**config.mk**
```make
export PLATFORM = ihp-sg13g2
export DESIGN_NAME = seg7_pattern_encoder
export DESIGN_NICKNAME = d
export VERILOG_FILES = /design/src/rtl/seg7_pattern_encoder.sv
export SDC_FILE = /design/constraint.sdc
export NUM_CORES = 1
export LEC_CHECK = 0
export ABC_AREA = 1
export ABC_CLOCK_PERIOD_IN_PS = 2500
export BUFFER_PORTS_ARGS = -buffer_cell sg13g2_buf_2
export CAP_MARGIN = 20
export CORE_UTILIZATION = 63
export CTS_BUF_LIST = sg13g2_buf_16
export CTS_CLUSTER_DIAMETER = 150
export DETAILED_ROUTE_END_ITERATION = 7
export GPL_TIMING_DRIVEN = 0
export PLACE_DENSITY_LB_ADDON = 0.3
export SLEW_MARGIN = 20
export SYNTH_ARGS = -nofsm -noshare
export SYNTH_HDL_FRONTEND = slang
export SYNTH_SLANG_ARGS = --single-unit
```
**constraint.sdc**
```tcl
create_clock -name clk -period 2.5 [get_ports clk]
set_input_delay 0.25 -clock clk [delete_from_list [all_inputs] [get_ports clk]]
set_output_delay 0.25 -clock clk [all_outputs]
set_load 0.03 [all_outputs]
```
**src/rtl/seg7_pattern_encoder.sv**
```systemverilog
// Recovers the 3-bit code from a sampled 7-segment pattern (a..g), with
// synchronization, stability filtering, table validation and valid/ready output.
module seg7_pattern_encoder #(
   parameter int unsigned STABLE_CYCLES = 4
) (
   input  logic       clk,
   input  logic       rst_n,
   input  logic       a,
   input  logic       b,
   input  logic       c,
   input  logic       d,
   input  logic       e,
   input  logic       f,
   input  logic       g,
   output logic       c0,
   output logic       c1,
   output logic       c2,
   output logic       err,
   output logic       out_valid,
   input  logic       out_ready,
   output logic [7:0] err_cnt
);

   typedef enum logic [1:0] {IDLE, SETTLE, OUT} state_t;

   typedef struct packed {
      logic [2:0] code;
      logic       err;
   } res_t;

   localparam logic [7:0] CNT_LAST = 8'(STABLE_CYCLES - 1);

   state_t     state, state_nxt;
   logic [6:0] pat_m, seg_s;
   logic [6:0] last_pat, cand;
   logic [7:0] cnt;
   res_t       res_q;
   res_t       res_lk;
   logic       settled;

   function automatic res_t lookup(input logic [6:0] p);
      res_t r;
      r = '{code: 3'b000, err: 1'b0};
      case (p)
         7'b1111110: r.code = 3'b000;
         7'b0110000: r.code = 3'b001;
         7'b1101101: r.code = 3'b010;
         7'b1111001: r.code = 3'b011;
         7'b0110011: r.code = 3'b100;
         7'b1011011: r.code = 3'b101;
         7'b1011111: r.code = 3'b110;
         7'b1110000: r.code = 3'b111;
         default:    r.err  = 1'b1;
      endcase
      return r;
   endfunction

   assign res_lk  = lookup(cand);
   assign settled = (seg_s == cand) && (cnt == CNT_LAST);

   // Pins are asynchronous to clk; two flops before anything looks at them.
   always_ff @(posedge clk or negedge rst_n) begin
      if (!rst_n) begin
         pat_m <= '0;
         seg_s <= '0;
      end else begin
         pat_m <= {a, b, c, d, e, f, g};
         seg_s <= pat_m;
      end
   end

   always_ff @(posedge clk or negedge rst_n) begin
      if (!rst_n) state <= IDLE;
      else        state <= state_nxt;
   end

   always_comb begin
      state_nxt = state;
      case (state)
         IDLE:    if (seg_s != last_pat) state_nxt = SETTLE;
         SETTLE:  if (settled) state_nxt = (cand == 7'b0) ? IDLE : OUT;
         OUT:     if (out_ready) state_nxt = IDLE;
         default: state_nxt = IDLE;
      endcase
   end

   always_comb begin
      out_valid = (state == OUT);
   end

   always_ff @(posedge clk or negedge rst_n) begin
      if (!rst_n) begin
         last_pat <= '0;
         cand     <= '0;
         cnt      <= '0;
         res_q    <= '0;
         err_cnt  <= '0;
      end else begin
         case (state)
            IDLE: begin
               if (seg_s != last_pat) begin
                  cand <= seg_s;
                  cnt  <= '0;
               end
            end
            SETTLE: begin
               if (seg_s != cand) begin
                  cand <= seg_s;
                  cnt  <= '0;
               end else if (cnt == CNT_LAST) begin
                  last_pat <= cand;
                  // Blank lines update last_pat but never emit a result.
                  if (cand != 7'b0) begin
                     res_q <= res_lk;
                     if (res_lk.err && err_cnt != 8'hFF) err_cnt <= err_cnt + 8'd1;
                  end
               end else begin
                  cnt <= cnt + 8'd1;
               end
            end
            default: ;
         endcase
      end
   end

   assign {c2, c1, c0} = res_q.code;
   assign err          = res_q.err;

endmodule
```
==> results of run 1 <==
==> sequential cells by signal (all words and copies together) (netlist names) <==
name      count
cnt           8
err_cnt       8
cand          7
last_pat      7
pat_m         7
seg_s         7
state         2
c0            1
c1            1
c2            1
err           1
==> synth_stat cells <==
library cell	n	area, sq um
nand2b_1	8	72.58
nor2_2	2	21.77
buf_1	2	14.52
inv_2	1	7.258
xnor2_1	14	203.2
nand4_1	2	21.77
nor2b_1	8	72.58
inv_1	26	141.5
nand2_1	84	609.6
o21ai_1	11	99.79
nor2b_2	1	12.70
nand3b_1	1	12.70
dfrbpq_1	50	2449
nand2_2	2	21.77
nor3_1	5	45.36
a21o_1	1	12.70
xor2_1	3	43.55
nor2_1	26	188.7
nand3_1	27	244.9
nor3_2	1	16.33
a21oi_1	7	63.50
and3_1	1	12.70
==> critical path, stage by stage, from the launching register on <==
cell	delay (ns)
dfrbpq_1	0.24
inv_1	0.09
nand2_1	0.04
nor2_1	0.07
nand2_1	0.05
nand2_1	0.07
nor2_1	0.11
nand2_1	0.11
nor2_1	0.29
nand2_2	0.21
nand2_1	0.07
nand2_1	0.05
==> cells by family after synthesis <==
group / count (synthesis)
simple gates: 168
flops: 50
buf+inv: 29
compound gates: 19
xor+xnor: 17
==> layer usage <==
layer	share of wire [%]	global-route usage [%]	routed length [microns]	up-vias
Metal2	54	17.95	3643	834
Metal4	2.2	0	149	0
Metal5	0	0	0	-
Metal1	-	-	-	1030
Metal3	44	11.63	2970	30
==> metrics by stage <==
step                hold WS [ns]  setup WS [ns]  instances  area, sq um
finish                    0.1763         0.9747        332         5117
global route              0.1583         0.8231        332         5117
CTS                       0.1634         0.9969        332         5117
detailed placement        0.1842          1.074        317         4676
global placement          0.1838          1.098        305         4589
floorplan                 0.1836          1.254        283         4389
==> layout by cell type, fill, tap and decap left out <==
master,count
nand4_1,2
a21o_1,1
dfrbpq_1,50
nor3_2,1
buf_16,9
nor2b_1,8
inv_1,32
a21oi_1,7
nor2_1,26
xor2_1,3
buf_2,22
inv_2,1
buf_1,14
nor2_2,2
nand3_1,27
and3_1,1
nor3_1,5
nand2_2,2
xnor2_1,14
nand2_1,84
nand2b_1,8
o21ai_1,11
nand3b_1,1
nor2b_2,1
==> power groups by stage <==
stage | Clock, mW | Combinational, mW | Sequential, mW
after floorplan | 0 | 0.184 | 1.21
final | 0.772 | 0.254 | 1.22
after global routing | 0.813 | 0.287 | 1.23
after global placement | 0 | 0.231 | 1.22
after detailed placement | 0 | 0.248 | 1.22
after CTS | 0.780 | 0.252 | 1.22
==> path summary, 6_finish.rpt <==
kind	to	cells past startpoint
setup / recovery	err_cnt[0]	11
hold / removal	pat_m[0]	1
setup reg to reg	err_cnt[0]	11
hold reg to reg	seg_s[5]	0
max in group asynchronous	pat_m[6]	5
min in group asynchronous	err_cnt[6]	2
==> final cells by class <==
type | instances | area (sq um) | area share [%]
clock buffers | 9 | 408.2 | 7.979
flip-flops and latches | 50 | 2449 | 47.87
repair buffers | 34 | 286.7 | 5.603
inverters | 27 | 148.8 | 2.908
multi-input cells | 204 | 1776 | 34.72
clock inverters | 6 | 32.66 | 0.6383
plain buffers | 2 | 14.52 | 0.2837
==> impl_metrics.env, run 1 <==
export IMPL_outcome="finished, final reports clean"
export IMPL_hold_buffers=0
export IMPL_syn_cell_area_sq_um=4389
export IMPL_synth_seq_area_share_pct=55.81
export IMPL_num_vias=1894
export IMPL_ys_ff_latch=50
export IMPL_finClkSkew_ns=0.002792
export IMPL_nFillCells=288
export IMPL_routed_wirelength_microns=6762
export IMPL_cp_start_kind="register"
export IMPL_start_util_pct=66.58
export IMPL_pin_count=23
export IMPL_cts_setup_buffers=0
export IMPL_synthSimpleGateAreaFrac_pct=30.84
export IMPL_cts_sinks=50
export IMPL_p_int_mw=1.788
export IMPL_dpl_hpwl_microns=5054
export IMPL_cts_root_buf="buf_16"
export IMPL_synth_xor_area_share_pct=5.622
export IMPL_critPathKind="register to register"
export IMPL_rr_startpoint="cand[1]"
export IMPL_synth_mux_area_share_pct=0
export IMPL_setup_worst_path_end_class="register"
export IMPL_maxSlewViolCount=0
export IMPL_finalCriticalPeriod_ns=1.525
export IMPL_cts_clk_slew_worst_paths_ns=0.02
export IMPL_route_detailed_drc=0
export IMPL_drt_pass1_iter_count=4
export IMPL_syn_nets=293
export IMPL_powerDensity_nw_per_um2=438.4
export IMPL_drive_gt1_share_pct=11.45
export IMPL_fanout_violations=0
export IMPL_fp_row_count=21
export IMPL_p_comb_share_pct=11.3
export IMPL_synthToLayoutAreaGrowth_pct=16.58
export IMPL_grt_max_degree=9
export IMPL_die_area_sq_um=14030
export IMPL_vdd_ir_drop_worst_mv=4.529
export IMPL_vias_per_cell=5.705
export IMPL_clk_latency_ns=0.16
export IMPL_die_y_microns=118.5
export IMPL_wire_per_inst_microns=20.37
export IMPL_period_share_pct=61.01
export IMPL_avgSynthCellArea_sq_um=15.51
export IMPL_utilization_pct=77.62
export IMPL_gp_congestion=0.4736
export IMPL_dr_first_iter_drc_count=71
export IMPL_switching_share_pct=20.30
export IMPL_synth_compound_area_share_pct=4.010
export IMPL_rsz0062_at_grt="false"
export IMPL_fmax_ghz=0.6556
export IMPL_cp_required_ns=2.54
export IMPL_critPathLaunch="cand[1]"
export IMPL_p_seq_share_pct=54.3
export IMPL_rrSetupSlack_ns=0.97
export IMPL_fp_dieW_microns=118.5
export IMPL_synth_comb_area_leader="simple AND/OR/NAND/NOR gates"
export IMPL_hp_class="input pin to register"
export IMPL_relSlewSlack_pct=86.88
export IMPL_crit_fanout=7
export IMPL_post_cts_resized=0
export IMPL_cts_htree_levels=3
export IMPL_finalHoldViolCount=0
export IMPL_grt_pass1_vias=1949
export IMPL_tritoncts="built"
export IMPL_antenna_found_initial=0
export IMPL_yosysUniqueCellTypes=22
export IMPL_fin_tns_setup_ns=0
export IMPL_hold_start="g"
export IMPL_grt_pass1_wl_microns=11210
export IMPL_power_leakage_nw=125.2
export IMPL_synthCells=283
export IMPL_final_nets=338
export IMPL_setup_viol=0
export IMPL_worstMarginPinSlew_ns=0.3290
export IMPL_cts_buffers=9
export IMPL_synth_warnings=1
export IMPL_core_sq_um=6592
export IMPL_antenna_left=0
export IMPL_cap_viol_max_count=0
export IMPL_p_clk_share_pct=34.4
export IMPL_diodes=0
export IMPL_crit_arrival_ns=1.57
export IMPL_finalPower_mw=2.243
export IMPL_nWellTaps=0
export IMPL_clock_path_buffers=2
export IMPL_grt_total_usage_pct=7.206
export IMPL_switching_power_uw=455.4
export IMPL_io_buffers=22
export IMPL_gr_total_overflow=0
Note: power is estimated with default switching activity, not from simulation.
==> inputs of run 2 (changes only) <==
--- a/config.mk
+++ b/config.mk
@@ -6,10 +6,10 @@
 export NUM_CORES = 1
 export LEC_CHECK = 0
 export ABC_AREA = 1
-export ABC_CLOCK_PERIOD_IN_PS = 2500
+export ABC_CLOCK_PERIOD_IN_PS = 1510
 export BUFFER_PORTS_ARGS = -buffer_cell sg13g2_buf_2
 export CAP_MARGIN = 20
-export CORE_UTILIZATION = 63
+export CORE_UTILIZATION = 58
 export CTS_BUF_LIST = sg13g2_buf_16
 export CTS_CLUSTER_DIAMETER = 150
 export DETAILED_ROUTE_END_ITERATION = 7
==> constraint.sdc (replaced) <==
create_clock -name clk -period 1.51 [get_ports clk]
set_input_delay 0.151 -clock clk [delete_from_list [all_inputs] [get_ports clk]]
set_output_delay 0.151 -clock clk [all_outputs]
set_load 0.03 [all_outputs]
==> run 2 against run 1 <==
Net effect:
- power rose by 65%
- cell count up 1.8%
- clock skew about the same
- largest cell class unchanged
- highest routed layer unchanged
==> impl_metrics.env, run 2 (synthesized netlist as in run 1, its figures left out) <==
export IMPL_grt_total_usage_pct=6.755
export IMPL_dr_first_iter_drc_count=68
export IMPL_tritoncts="built"
export IMPL_die_area_sq_um=14880
export IMPL_cts_htree_levels=3
export IMPL_hp_class="input pin to register"
export IMPL_period_share_pct=90.21
export IMPL_gp_congestion=0.4733
export IMPL_outcome="finished, final reports clean"
export IMPL_dpl_hpwl_microns=4950
export IMPL_p_clk_share_pct=34.3
export IMPL_place_area_sq_um=4676
export IMPL_rsz0062_at_grt="false"
export IMPL_fin_tns_setup_ns=0
export IMPL_finalCriticalPeriod_ns=1.362
export IMPL_setup_viol=0
export IMPL_power_leakage_nw=163.6
export IMPL_setup_ws_ns=0.1478
export IMPL_grt_pass1_vias=1919
export IMPL_clk_latency_ns=0.16
export IMPL_finalPower_mw=3.708
export IMPL_cts_root_buf="buf_16"
export IMPL_vdd_ir_drop_worst_mv=9.586
export IMPL_core_sq_um=7185
export IMPL_nWellTaps=0
export IMPL_route_detailed_drc=0
export IMPL_start_util_pct=61.09
export IMPL_whs_ns=0.07769
export IMPL_cap_viol_max_count=0
export IMPL_p_int_mw=2.961
export IMPL_synthToLayoutAreaGrowth_pct=17.65
export IMPL_fp_dieW_microns=122.0
export IMPL_p_comb_share_pct=11.3
export IMPL_top_layer_used="Metal4"
export IMPL_wl_metal2_microns=3547
export IMPL_p_seq_share_pct=54.4
export IMPL_final_nets=344
export IMPL_clock_path_buffers=2
export IMPL_drive_gt1_share_pct=11.54
export IMPL_switching_power_uw=747.3
export IMPL_cts_sinks=50
export IMPL_top_regs="cnt x8, err_cnt x8"
export IMPL_grt_max_degree=9
export IMPL_drt_pass1_iter_count=4
export IMPL_powerDensity_nw_per_um2=718.1
export IMPL_mostFrequentLayoutCells="nand2_1 (84), dfrbpq_1 (50), inv_1 (32)"
export IMPL_switching_share_pct=20.15
export IMPL_relSlewSlack_pct=90.44
export IMPL_fmax_ghz=0.7341
export IMPL_cts_clk_slew_worst_paths_ns=0.02
export IMPL_antenna_left=0
export IMPL_die_y_microns=122.0
export IMPL_crit_fanout=8
export IMPL_diodes=0
export IMPL_pin_count=23
export IMPL_mostFrequentLayoutCell="nand2_1"
export IMPL_hold_buffers=0
export IMPL_cp_required_ns=1.55
export IMPL_finClkSkew_ns=0.002802
export IMPL_place_ws_ns=0.1160
export IMPL_maxSlewViolCount=0
export IMPL_routed_wirelength_microns=6652
export IMPL_io_buffers=22
export IMPL_cts_buffers=9
export IMPL_dpl_cell_count=317
export IMPL_crit_arrival_ns=1.40
export IMPL_antenna_found_initial=0
export IMPL_setup_worst_path_end_class="register"
export IMPL_worstMarginPinSlew_ns=0.2398
export IMPL_metal4_length_microns=187
export IMPL_cp_start_kind="register"
export IMPL_wire_per_inst_microns=19.68
export IMPL_vias_per_cell=5.663
export IMPL_num_vias=1914
export IMPL_fanout_violations=0
export IMPL_finalHoldViolCount=0
export IMPL_utilization_pct=71.87
export IMPL_wl_metal3_microns=2917
export IMPL_postLayoutCellArea_sq_um=5164
export IMPL_fp_row_count=22
export IMPL_final_cells=338
export IMPL_gr_total_overflow=0
export IMPL_critPathKind="register to register"
export IMPL_nFillCells=313
export IMPL_grt_pass1_wl_microns=11120
[run 2: changes by cell type in the layout (fill, tap and decap cells not counted), sizes merged]
cell	before	now
buf	45	51
[run 2: layout make-up]
type | count | area, sq um | area share, %
multi-input combinational | 204 | 1780 | 34.47
timing repair buffer | 40 | 330.2 | 6.395
sequential | 50 | 2449 | 47.44
inverter | 27 | 148.8 | 2.881
buffer | 2 | 14.52 | 0.2811
clock buffer | 9 | 408.2 | 7.906
clock inverter | 6 | 32.66 | 0.6325
[run 2: final timing paths]
| kind | cells after the start | to | slack (ns) | from |
|---|---|---|---|---|
| worst min register to register | 0 | seg_s[2] | 0.19 | pat_m[2] |
| worst min-delay path | 1 | pat_m[5] | 0.08 | b |
| min in group asynchronous | 2 | err_cnt[5] | 0.29 | rst_n |
| worst max-delay path | 8 | cnt[5] | 0.15 | cand[6] |
| max in group asynchronous | 4 | pat_m[2] | 0.66 | rst_n |
| worst max register to register | 8 | cnt[5] | 0.15 | cand[6] |
[run 2: worst max-delay path, cell delays in order (launching register included)]
cell	delay [ns]
dfrbpq_1	0.24
xnor2_1	0.12
nand2_1	0.07
nor2_2	0.10
nand3_1	0.18
buf_1	0.14
buf_1	0.16
nor3_1	0.13
nand2b_1	0.10
[run 2: timing repair]
item                                    4_1_cts  5_1_grt
resized for setup                             0        1
setup buffers                                 0        6
endpoints found under the setup margin        0        7
[run 2: metal layers]
layer | global-route usage [%] | vias up
Metal1 | - | 1045
Metal2 | 17.11 | 836
Metal3 | 10.67 | 33
Metal4 | 0 | 0
Metal5 | 0 | -
[run 2: power groups by stage]
stage	registers (mW)	logic (mW)	clock network (mW)
detailed placement	2.02	0.413	0
CTS	2.02	0.419	1.29
global placement	2.02	0.386	0
finish	2.02	0.420	1.27
global route	2.03	0.480	1.35
floorplan	2.00	0.304	0
